$ cat src/rtl/peterson_pkg.sv
// Shared types and helpers for the N-process filter (generalised Peterson) lock.
package peterson_pkg;

    typedef enum logic [2:0] {NCS, LVL, VIC, WAIT, CS, EXIT} loc_t;

    function automatic int unsigned popcount(input logic [31:0] v);
        int unsigned n;
        n = 0;
        for (int i = 0; i < 32; i++) n += {31'd0, v[i]};
        return n;
    endfunction

endpackage

$ cat src/rtl/peterson_filter_if.sv
// Scheduler-facing bundle of the filter lock: step select/pause in, per-process status out.
interface peterson_filter_if #(parameter int NPROC = 4);
    localparam int PW = $clog2(NPROC);

    logic [PW-1:0]    select;
    logic             pause;
    logic [NPROC-1:0] in_cs;
    logic [NPROC-1:0] waiting;
    logic             mutex_err;

    modport master (output select, pause, input in_cs, waiting, mutex_err);
    modport slave  (input select, pause, output in_cs, waiting, mutex_err);
endinterface

$ cat src/rtl/peterson_filter_blocked.sv
// Wait condition of one filter level: the stepping process is the victim and some
// other process sits at or above its target level.
module filter_blocked #(
    parameter int  NPROC = 4,
    localparam int PW    = $clog2(NPROC)
) (
    input  logic [NPROC-1:0][PW-1:0] i_level,
    input  logic [PW-1:0]            i_victim_cur,
    input  logic [PW-1:0]            i_s,
    input  logic [PW-1:0]            i_cur,
    output logic                     o_blocked
);
    logic w_others;

    always_comb begin
        w_others = 1'b0;
        for (int k = 0; k < NPROC; k++)
            if (k != int'(i_s) && i_level[k] >= i_cur) w_others = 1'b1;
        o_blocked = (i_victim_cur == i_s) && w_others;
    end
endmodule

$ cat src/rtl/peterson_filter.sv
// Filter lock: NPROC processes climb NPROC-1 victim-guarded levels, one step per clock.
// Define PETERSON_MUTEX_CHECK_EN to build the sticky mutual-exclusion checker.
module peterson_filter
    import peterson_pkg::*;
#(
    parameter int  NPROC = 4,
    localparam int PW    = $clog2(NPROC)
) (
    input logic               clock,
    input logic               reset,
    peterson_filter_if.slave  bus
);
    loc_t [NPROC-1:0]          r_pc, w_pc_nxt;
    logic [NPROC-1:0][PW-1:0]  r_cur, w_cur_nxt;
    logic [NPROC-1:0][PW-1:0]  r_level, w_level_nxt;
    logic [NPROC-1:0][PW-1:0]  r_victim, w_victim_nxt;   // entry 0 unused
    logic [NPROC-1:0]          r_in_cs, r_waiting;

    logic [PW-1:0] w_sel, w_s, w_cur, w_vic;
    logic          w_valid, w_blocked;

    assign w_sel   = bus.select;
    assign w_valid = int'(w_sel) < NPROC;
    // Out-of-range selects are clamped to a legal index only to keep lookups in bounds;
    // w_valid suppresses every update in that case.
    assign w_s     = w_valid ? w_sel : '0;
    assign w_cur   = r_cur[w_s];
    assign w_vic   = r_victim[w_cur];

    filter_blocked #(.NPROC(NPROC)) u_blocked (
        .i_level      (r_level),
        .i_victim_cur (w_vic),
        .i_s          (w_s),
        .i_cur        (w_cur),
        .o_blocked    (w_blocked)
    );

    always_comb begin
        w_pc_nxt     = r_pc;
        w_cur_nxt    = r_cur;
        w_level_nxt  = r_level;
        w_victim_nxt = r_victim;
        if (w_valid) begin
            case (r_pc[w_s])
                NCS:  if (!bus.pause) begin
                          w_pc_nxt[w_s]  = LVL;
                          w_cur_nxt[w_s] = PW'(1);
                      end
                LVL:  begin
                          w_level_nxt[w_s] = w_cur;
                          w_pc_nxt[w_s]    = VIC;
                      end
                VIC:  begin
                          w_victim_nxt[w_cur] = w_s;
                          w_pc_nxt[w_s]       = WAIT;
                      end
                WAIT: if (!w_blocked) begin
                          if (w_cur == PW'(NPROC - 1)) w_pc_nxt[w_s] = CS;
                          else begin
                              w_cur_nxt[w_s] = w_cur + PW'(1);
                              w_pc_nxt[w_s]  = LVL;
                          end
                      end
                CS:   if (!bus.pause) w_pc_nxt[w_s] = EXIT;
                EXIT: begin
                          w_level_nxt[w_s] = '0;
                          w_cur_nxt[w_s]   = PW'(1);
                          w_pc_nxt[w_s]    = NCS;
                      end
                default: ;
            endcase
        end
    end

    always_ff @(posedge clock) begin
        if (reset) begin
            for (int i = 0; i < NPROC; i++) begin
                r_pc[i]  <= NCS;
                r_cur[i] <= PW'(1);
            end
            r_level   <= '0;
            r_victim  <= '0;
            r_in_cs   <= '0;
            r_waiting <= '0;
        end else begin
            r_pc     <= w_pc_nxt;
            r_cur    <= w_cur_nxt;
            r_level  <= w_level_nxt;
            r_victim <= w_victim_nxt;
            for (int i = 0; i < NPROC; i++) begin
                r_in_cs[i]   <= (w_pc_nxt[i] == CS);
                r_waiting[i] <= (w_pc_nxt[i] == WAIT);
            end
        end
    end

    assign bus.in_cs   = r_in_cs;
    assign bus.waiting = r_waiting;

`ifdef PETERSON_MUTEX_CHECK_EN
    logic r_mutex_err;

    always_ff @(posedge clock) begin
        if (reset) r_mutex_err <= 1'b0;
        else       r_mutex_err <= r_mutex_err | (popcount(32'(r_in_cs)) > 32'd1);
    end

    assign bus.mutex_err = r_mutex_err;
`else
    assign bus.mutex_err = 1'b0;
`endif
endmodule

$ cat src/flat_wrapper.sv
// flat-port wrapper written by rule: the top's interface ports become plain ports
module peterson_filter_flat import peterson_pkg::*;
#(
    parameter int  NPROC = 4,
    localparam int PW    = $clog2(NPROC)
)
  (clock, reset, bus_select, bus_pause, bus_in_cs, bus_waiting, bus_mutex_err);
  peterson_filter_if #(.NPROC(NPROC)) bus_i ();
  input logic clock;
  input logic reset;
  input wire logic [$bits(bus_i.select)-1:0] bus_select;
  input wire logic [$bits(bus_i.pause)-1:0] bus_pause;
  output wire logic [$bits(bus_i.in_cs)-1:0] bus_in_cs;
  output wire logic [$bits(bus_i.waiting)-1:0] bus_waiting;
  output wire logic [$bits(bus_i.mutex_err)-1:0] bus_mutex_err;
  assign bus_i.select = bus_select;
  assign bus_i.pause = bus_pause;
  assign bus_in_cs = bus_i.in_cs;
  assign bus_waiting = bus_i.waiting;
  assign bus_mutex_err = bus_i.mutex_err;
  peterson_filter #(.NPROC(NPROC)) u_core (.clock(clock), .reset(reset), .bus(bus_i));
endmodule
$ cat config.mk
export PLATFORM = asap7
export DESIGN_NAME = peterson_filter_flat
export DESIGN_NICKNAME = d
export VERILOG_FILES = /design/src/rtl/peterson_pkg.sv /design/src/rtl/peterson_filter_if.sv /design/src/rtl/peterson_filter_blocked.sv /design/src/rtl/peterson_filter.sv /design/src/flat_wrapper.sv
export SDC_FILE = /design/constraint.sdc
export NUM_CORES = 1
export LEC_CHECK = 0
export BUFFER_PORTS_ARGS = -buffer_cell BUFx2_ASAP7_75t_R
export CORE_ASPECT_RATIO = 1.5
export CORE_MARGIN = 1
export CORE_UTILIZATION = 56
export CORNER = TC
export CTS_CLUSTER_DIAMETER = 25
export CTS_CLUSTER_SIZE = 24
export DETAILED_ROUTE_END_ITERATION = 16
export PLACE_DENSITY_LB_ADDON = 0.2
export SETUP_SLACK_MARGIN = 15.0
export SLEW_MARGIN = 15
export SYNTH_ARGS = -nofsm -noshare
export SYNTH_HDL_FRONTEND = slang
export SYNTH_SLANG_ARGS = --single-unit
$ cat constraint.sdc
# times in ps, capacitances in fF
create_clock -name clock -period 400 [get_ports clock]
set_input_delay 40 -clock clock [delete_from_list [all_inputs] [get_ports clock]]
set_output_delay 40 -clock clock [all_outputs]
set_load 1 [all_outputs]
==> impl_metrics.ini, run 1 <==
[route]
firstDrtPassIters = 4
drt-total-wl_um = 989
num_vias = 3692
drt_iter0_drc = 77
ant_nets = 0
wl_per_cell_um = 1.96
viasPerCell = 7.33
drc = 0

[yosys]
yosysTopAreaCell = DFFHQNx1
yosysWarnings = 1
yosys-top-cells-area = DFFHQNx1 (29%), OA211x2 (8.2%), AO21x1 (6.9%), OR3x1 (5.9%), NAND2x1 (5.7%)
synth_area_sq_um = 44.2
netlist_instances = 366
synthFlopType = DFFHQNx1
yosysTopAreaCellShare_pct = 29.0
ys_types = 37
ys_async_sr_fraction_pct = 0
synth-seq-cells = 44
syn_avg_cell_area_sq_um = 0.121
syn-num-nets = 371
synth_seq_area_share_pct = 29.0

[power_and_ir_drop]
power.leakage_nw = 48.2
p_total_uw = 330
peakVddDrop_mv = 2.19
power_density_nw_per_um2 = 6360

[finish]
n_antenna_cell = 0
area_growth_pct = 17.2
fillCellCount = 435
drive_above_1_share_pct = 40.1
finalNetCount = 428

[placement]
place.gp.congestion = 0.581
portBuffers = 12
hpwl_um = 772

[clocking]
worstSkewPairLatency_ps = 58
tritoncts = done
hold_buffers = 0
cts-root-buf = BUFx4
clk_pin_slew_ps = 26
numCtsBuffers = 5
cts.sinks = 44
cts_max_level = 2
clockBufferDepth = 2

[timing]
maxSlewHeadroom_pct = 63.3
finalMaxSlewViolations = 0
final.setup.tns_ps = 0
setup_viol = 0
rsz0062_at_grt = yes
fin_crit_sh_pct = 96.1
min_period_ps = 385
skew_ps = 3.97
fmax_mhz = 2600
worst_pin_slew_ps = 118
hold_viol_final = 0

[setup_path]
cp_slowest_stage_delay_ps = 74
crit_path_end_kind = flop
worst-setup-path-type = reg2reg
startpoint = u_core.r_cur[0]$_SDFFE_PP1P_
cp_common_cell = OA21x2
arrival_ps = 440
cp_slowest_cell = DFFHQNx1
crit_family = compound AO/OA/AOI/OAI gates
crit_buf_inv = 1
required_ps = 456
timing.rr.start = u_core.r_cur[0]$_SDFFE_PP1P_
cp_max_fo = 10
crit_path_start_kind = flop
crit_chain = AOI211x1, BUFx6f, OA21x2, OA211x2, OR4x1, OR3x2, AO21x2, AO21x1, OA21x2

[grt]
grt_pass1_wl_mm = 1.59
grt_pass1_vias = 3416
overflow = 0
grt_start_max_net_pins = 23
grtUsageTotal_pct = 10.3

[worst_hold_path]
min-delay-start = reset
min_path_type = in2reg

[floorplanning]
dieHeight_um = 12.9
initial_core_util_pct = 57.0
core_sq_um = 77.6
fp-row-count = 40
die_area_sq_um = 119
die_w_um = 9.25
io_pins = 14

[status]
status = finished clean

[flow_run]
drv_cap = 0
-- worst register-to-register path, delay by kind of cell (launching register included) --
kind                   cells  stage delay [ps]
AO/OA/AOI/OAI              6              192
buffers and inverters      1               28
AND/OR/NAND/NOR            2               89
flip-flops                 1               74
-- flip-flops by register name, summed over array words and instances (netlist names) --
signal and flops:
u_core.r_victim 8, u_core.r_cur 8, u_core.bus.waiting 4, u_core.bus.in_cs 4, u_core.r_pc 12, u_core.r_level 8
-- metrics by stage --
stage               instances  area [sq um]  setup slack [ps]  hold WS, ps  utilization [%]
floorplan                 366          44.2              7.74         41.4                -
global placement          493          50.5             -16.1         70.7             65.2
detailed placement        493          50.5             -22.8         70.2             65.2
CTS                       501          51.4              15.4         33.4             66.3
global route              504          51.8              6.87         35.2             66.8
finish                    504          51.8              15.5         34.1             66.8
-- power by group --
group	switching (mW)	internal, mW
Combinational	0.0551	0.0532
Sequential	0.00518	0.137
Clock	0.0422	0.0366
Total	0.102	0.227
-- synth_stat cells (2+ instances only) --
library cell and instances:
INVx1 26, OR2x2 7, OR3x1 30, AO221x1 3, AND3x1 20, XNOR2x2 2, BUFx6f 5, AND4x1 2
AO32x1 5, BUFx3 4, OR4x1 13, AND2x2 17, OA33x2 2, AOI22x1 3, AOI21x1 6, BUFx2 14
OA21x2 17, DFFHQNx1 44, NOR2x1 15, AO211x2 2, OAI21x1 5, OA211x2 31, OR5x1 3, OA22x2 4
NAND2x1 29, NOR3x1 7, AO21x1 35, AOI211x1 2, AO22x1 5
-- metal layers --
layer  routed length [um]  up-vias  track usage [%]
M1                      -     1449                -
M2                    328     1994             20.0
M3                    560      221             25.0
M4                     74       28             1.77
M5                     25        0             2.62
M6                      0        0                0
M7                      0        -                0
-- cell usage in the layout (no fill, tap or decap), types with 2 or more instances in the layout --
master and instances:
OR5x1 3, BUFx2 13, AOI211x1 2, AND2x2 17, AO221x1 3, OR2x2 7
XNOR2x2 2, AOI21x1 6, BUFx4 5, AO22x1 5, INVx1 26, BUFx6f 3
OAI21x1 5, OR4x1 13, AO211x2 2, BUFx3 58, AND3x1 20, OA211x2 31
AO32x1 5, OR3x1 30, DFFHQNx1 44, NOR3x1 6, OA22x2 4, NAND2x1 29
AO21x1 34, NOR2x1 15, OA21x2 17, OA33x2 2, AND4x1 2, AOI22x1 3
-- logic make-up after synthesis --
group | count (synthesis) | synth area share [%]
AOI/OAI and AO/OA | 123 | 31.8
xor gates and xnor gates | 2 | 0.726
other | 1 | 0.0989
DFF | 44 | 29.0
and+or+nand+nor | 144 | 30.4
buffers and inverters | 52 | 7.95
-- cell type report --
class | instances | area, sq um | area share (%)
sequential | 44 | 12.8 | 24.8
multi-input combinational | 269 | 28.0 | 54.0
clock buffer | 7 | 0.787 | 1.52
tap | 80 | 2.33 | 4.50
timing repair buffer | 74 | 6.50 | 12.5
tie | 1 | 0.0437 | 0.0844
clock inverter | 1 | 0.0729 | 0.141
inverter | 28 | 1.30 | 2.50
-- repair_timing --
action | CTS | global route
setup buffers | 0 | 3
pin swaps | 2 | 10
resized for setup | 1 | 2
endpoints found under the setup margin | 13 | 14
-- path summary, 6_finish.rpt --
kind                                         end  slack (ps)  cells past startpoint
setup / recovery    u_core.r_cur[6]$_SDFFE_PP1P_          15                      9
hold / removal    u_core.r_level[3]$_SDFFE_PP0P_          34                      2
setup reg to reg    u_core.r_cur[6]$_SDFFE_PP1P_          15                      9
hold reg to reg   u_core.r_level[3]$_SDFFE_PP0P_          72                      2
(Power assumes the default switching activity.)
==> run 2: changes to the inputs <==
--- a/config.mk
+++ b/config.mk
@@ -8,13 +8,13 @@
 export BUFFER_PORTS_ARGS = -buffer_cell BUFx2_ASAP7_75t_R
 export CORE_ASPECT_RATIO = 1.5
 export CORE_MARGIN = 1
-export CORE_UTILIZATION = 56
+export CORE_UTILIZATION = 37
 export CORNER = TC
 export CTS_CLUSTER_DIAMETER = 25
 export CTS_CLUSTER_SIZE = 24
 export DETAILED_ROUTE_END_ITERATION = 16
 export PLACE_DENSITY_LB_ADDON = 0.2
-export SETUP_SLACK_MARGIN = 15.0
+export SETUP_SLACK_MARGIN = 5.0
 export SLEW_MARGIN = 15
 export SYNTH_ARGS = -nofsm -noshare
 export SYNTH_HDL_FRONTEND = slang
==> run 2 against run 1 <==
First-iteration DRC count is 5.2% lower; non-clock buffer count is 15 higher; design area is 4.0% higher; die area is 41% higher; sequential cell count stayed put; wire length is 11% higher; worst setup slack worse by 1.2 ps; hold slack better by 1.4 ps; fmax is 0.31% lower; sequential share of layout area is 0.95 points lower.
==> impl_metrics.ini, run 2 (synthesis gave the netlist of run 1 again) <==
[route]
drt_iter0_drc = 73
ant_nets = 0
firstDrtPassIters = 4
drt-total-wl_mm = 1.09
drc = 0
viasPerCell = 6.96
num_vias = 3739
wl_per_cell_um = 2.04

[grt]
overflow = 0
grtUsageTotal_pct = 8.02
grt_start_max_net_pins = 23
grt_pass1_vias = 3494
grt_pass1_wl_mm = 1.70

[setup_path]
arrival_ps = 433
worst-setup-path-type = reg2reg
crit_path_start_kind = flop
required_ps = 447
cp_max_fo = 6
crit_path_end_kind = flop

[timing]
skew_ps = 4.30
setup_ws_ps = 14.3
fmax_mhz = 2590
rsz0062_at_grt = no
final.setup.tns_ps = 0
min_period_ps = 386
fin_crit_sh_pct = 96.4
hold_viol_final = 0
worst_pin_slew_ps = 127
setup_viol = 0
finalMaxSlewViolations = 0
hold_slack_ps = 35.6
maxSlewHeadroom_pct = 60.4

[power_and_ir_drop]
peakVddDrop_mv = 1.94
power_density_nw_per_um2 = 6230
p_total_uw = 336
power.leakage_nw = 51.2

[worst_hold_path]
min_path_type = in2reg

[floorplanning]
initial_core_util_pct = 37.7
core_sq_um = 117
dieHeight_um = 15.4
fp-row-count = 49
io_pins = 14
die_area_sq_um = 168
die_w_um = 10.9

[finish]
area_growth_pct = 21.9
layout.cells.most_common_list = BUFx3 (70), DFFHQNx1 (44), AO21x1 (34)
fin_area_sq_um = 53.9
n_antenna_cell = 0
instances_no_fill = 537
largest_reg_flops = 12
final_common_cell = BUFx3
finalNetCount = 443
drive_above_1_share_pct = 42.8
largest-register = u_core.r_pc
fin_util_pct = 46.0

[clocking]
clockBufferDepth = 2
clk_pin_slew_ps = 31
worstSkewPairLatency_ps = 60
cts-root-buf = BUFx4
hold_buffers = 0
tritoncts = done
numCtsBuffers = 5
cts.sinks = 44
cts_max_level = 2

[placement]
portBuffers = 12
dp_cells = 525
hpwl_um = 857
place_ws_ps = -21.8
place.gp.congestion = 0.560
placed_area_sq_um = 52.5

[status]
status = finished clean

[flow_run]
drv_cap = 0
[run 2: cell types whose count changed in the layout (fill, tap and decap cells not counted), sizes merged]
| cell | change |
|---|---|
| BUF | +13 |
| INV | +2 |
[run 2: critical path: stages (launching register included)]
cell and delay [ps]:
DFFHQNx1 60, AND2x2 27, AOI211x1 21, BUFx3 36
OR3x1 30, AND4x1 20, OR4x1 40, OR3x2 46
BUFx3 26, AO221x1 34, BUFx3 22, NOR3x1 10
[run 2: layout make-up]
| type | count | area, sq um |
|---|---|---|
| fillers | 640 | 63.3 |
| multi-input cells | 269 | 28.0 |
| flip-flops and latches | 44 | 12.8 |
| repair buffers | 89 | 8.02 |
| well taps | 98 | 2.86 |
| inverters | 28 | 1.30 |
| clock buffers | 5 | 0.510 |
| clock inverters | 3 | 0.335 |
| tie cells | 1 | 0.0437 |
[run 2: final timing paths]
path / cells after the start / to / from / slack (ps)
worst max-delay path: 11 / u_core.bus.waiting[0]$_SDFF_PP0_ / u_core.r_cur[2]$_SDFFE_PP1P_ / 14
worst min-delay path: 2 / u_core.r_level[3]$_SDFFE_PP0P_ / reset / 36
worst max register to register: 11 / u_core.bus.waiting[0]$_SDFF_PP0_ / u_core.r_cur[2]$_SDFFE_PP1P_ / 14
worst min register to register: 2 / u_core.r_cur[7]$_SDFFE_PP0P_ / u_core.r_cur[7]$_SDFFE_PP0P_ / 70
[run 2: where the power goes]
part / total [mW] / internal (mW) / switching [mW]
registers: 0.142 / 0.137 / 0.00512
logic: 0.114 / 0.0575 / 0.0561
clock network: 0.0797 / 0.0281 / 0.0517
[run 2: routing by layer]
layer	wire (um)	track usage, %
M7	0	0
M6	0	0
M5	26	2.22
M4	56	1.27
M3	621	19.4
M2	389	15.4
[run 2: what timing repair did]
| item | 4_1_cts | 5_1_grt |
|---|---|---|
| gates resized for setup | 0 | 5 |
| endpoints found under the setup margin | 0 | 14 |
| setup buffers | 0 | 4 |
==> run 3: changes to the inputs <==
--- a/config.mk
+++ b/config.mk
@@ -10,11 +10,13 @@
 export CORE_MARGIN = 1
 export CORE_UTILIZATION = 37
 export CORNER = TC
+export CTS_BUF_LIST = BUFx8_ASAP7_75t_R
 export CTS_CLUSTER_DIAMETER = 25
 export CTS_CLUSTER_SIZE = 24
 export DETAILED_ROUTE_END_ITERATION = 16
 export PLACE_DENSITY_LB_ADDON = 0.2
 export SETUP_SLACK_MARGIN = 5.0
+export SKIP_LAST_GASP = 1
 export SLEW_MARGIN = 15
 export SYNTH_ARGS = -nofsm -noshare
 export SYNTH_HDL_FRONTEND = slang
==> run 3 against run 2 <==
Clock power is 28% higher; die area unchanged; power is 6.5% higher; fmax is 0.42% higher; sequential share of layout area is 0.10 points lower; largest cell class unchanged; wire length fell by 0.37%; highest routed layer unchanged; non-clock buffer count stayed put; via count decreased by 1.4%; register-to-register slack improved by 2 ps; clock skew decreased by 1.0 ps; sequential cell count unchanged; global-route usage is essentially flat.
==> impl_metrics.ini, run 3 (synthesis gave the netlist of run 1 again) <==
[timing]
final.setup.tns_ps = 0
min_period_ps = 384
skew_ps = 3.29
rsz0062_at_grt = no
maxSlewHeadroom_pct = 60.6
setup_viol = 0
fin_crit_sh_pct = 96.0
hold_viol_final = 0
fmax_mhz = 2600
worst_pin_slew_ps = 126
setup_ws_ps = 15.9
finalMaxSlewViolations = 0

[finish]
n_antenna_cell = 0
instances_no_fill = 537
layout.cells.most_common_list = BUFx3 (70), DFFHQNx1 (44), AO21x1 (34)
largest_reg_flops = 12
drive_above_1_share_pct = 42.6
area_growth_pct = 22.5
final_common_cell = BUFx3
fin_util_pct = 46.2
largest-register = u_core.r_pc
finalNetCount = 443

[clocking]
cts_max_level = 2
clockBufferDepth = 2
worstSkewPairLatency_ps = 51
clk_pin_slew_ps = 20
numCtsBuffers = 5
cts.sinks = 44
hold_buffers = 0
cts-root-buf = BUFx8
tritoncts = done

[setup_path]
crit_path_end_kind = flop
crit_path_start_kind = flop
crit_family = simple AND/OR/NAND/NOR gates
cp_common_cell = OR3x1
required_ps = 438
worst-setup-path-type = reg2reg
cp_max_fo = 6
crit_buf_inv = 1
cp_slowest_cell = DFFHQNx1
cp_slowest_stage_delay_ps = 57
arrival_ps = 422
crit_chain = AND2x2, AOI211x1, BUFx3, OR3x1, AND4x1, OR4x1, OR3x2, OR3x1, AO32x1, NOR3x1

[floorplanning]
die_area_sq_um = 168
die_w_um = 10.9
fp-row-count = 49
dieHeight_um = 15.4
core_sq_um = 117
initial_core_util_pct = 37.7
io_pins = 14

[placement]
hpwl_um = 857
dp_cells = 525
place.gp.congestion = 0.560
place_ws_ps = -21.8
portBuffers = 12

[power_and_ir_drop]
peakVddDrop_mv = 1.81
p_total_uw = 357
power.leakage_nw = 51.8
power_density_nw_per_um2 = 6600

[route]
wl_per_cell_um = 2.03
firstDrtPassIters = 3
drt_iter0_drc = 86
drc = 0
num_vias = 3687
ant_nets = 0
drt-total-wl_mm = 1.09
viasPerCell = 6.87

[grt]
grtUsageTotal_pct = 8.03
grt_start_max_net_pins = 23
overflow = 0
grt_pass1_vias = 3511
grt_pass1_wl_mm = 1.71

[flow_run]
drv_cap = 0

[status]
status = finished clean

[worst_hold_path]
min_path_type = in2reg
run 3: cell count changes in the layout (fill, tap and decap cells not counted):
cell / previous run / this run
BUFx4: 5 / 0
NOR3x1: 6 / 7
NOR3x2: 1 / 0
BUFx8: 0 / 5
run 3: repair_timing:
action,CTS,global route
hold endpoints to repair,0,0
setup endpoints to repair,0,12
gates resized for setup,0,4
setup buffers,0,4
run 3: worst paths after layout:
| path | endpoint | from | cells after the start | slack, ps |
|---|---|---|---|---|
| worst min-delay path | u_core.r_pc[0]$_SDFF_PP0_ | reset | 2 | 48 |
| worst max register to register | u_core.bus.waiting[0]$_SDFF_PP0_ | u_core.r_cur[2]$_SDFFE_PP1P_ | 10 | 16 |
| worst min register to register | u_core.r_cur[7]$_SDFFE_PP0P_ | u_core.r_cur[7]$_SDFFE_PP0P_ | 2 | 71 |
| worst max-delay path | u_core.bus.waiting[0]$_SDFF_PP0_ | u_core.r_cur[2]$_SDFFE_PP1P_ | 10 | 16 |
run 3: cell type report:
cell class                      instances  area (sq um)
Fill cell                             637          63.0
Multi-Input combinational cell        269          27.9
Sequential cell                        44          12.8
Timing Repair Buffer                   89          8.02
Tap cell                               98          2.86
Inverter                               28          1.30
Clock buffer                            5         0.875
Clock inverter                          3         0.335
Tie cell                                1        0.0437
run 3: through the flow:
stage / hold WS [ps] / cell area [sq um]
6_report: 47.7 / 54.1
3_5_place_dp: 69.7 / 52.5
4_1_cts: 46.6 / 53.7
3_3_place_gp: 70.1 / 52.5
2_1_floorplan: 41.4 / 44.2
5_1_grt: 50.9 / 54.1
run 3: power by group:
part | internal (mW) | switching, mW
clock network | 0.0481 | 0.0539
logic | 0.0572 | 0.0551
registers | 0.138 | 0.00514
run 3: metal layers:
| metal | vias up | GRT usage [%] | wire length [um] |
|---|---|---|---|
| M1 | 1480 | - | - |
| M2 | 2011 | 15.4 | 383 |
| M3 | 177 | 19.5 | 617 |
| M4 | 19 | 1.23 | 60 |
| M5 | 0 | 2.19 | 28 |
| M6 | 0 | 0 | 0 |
| M7 | - | 0 | 0 |
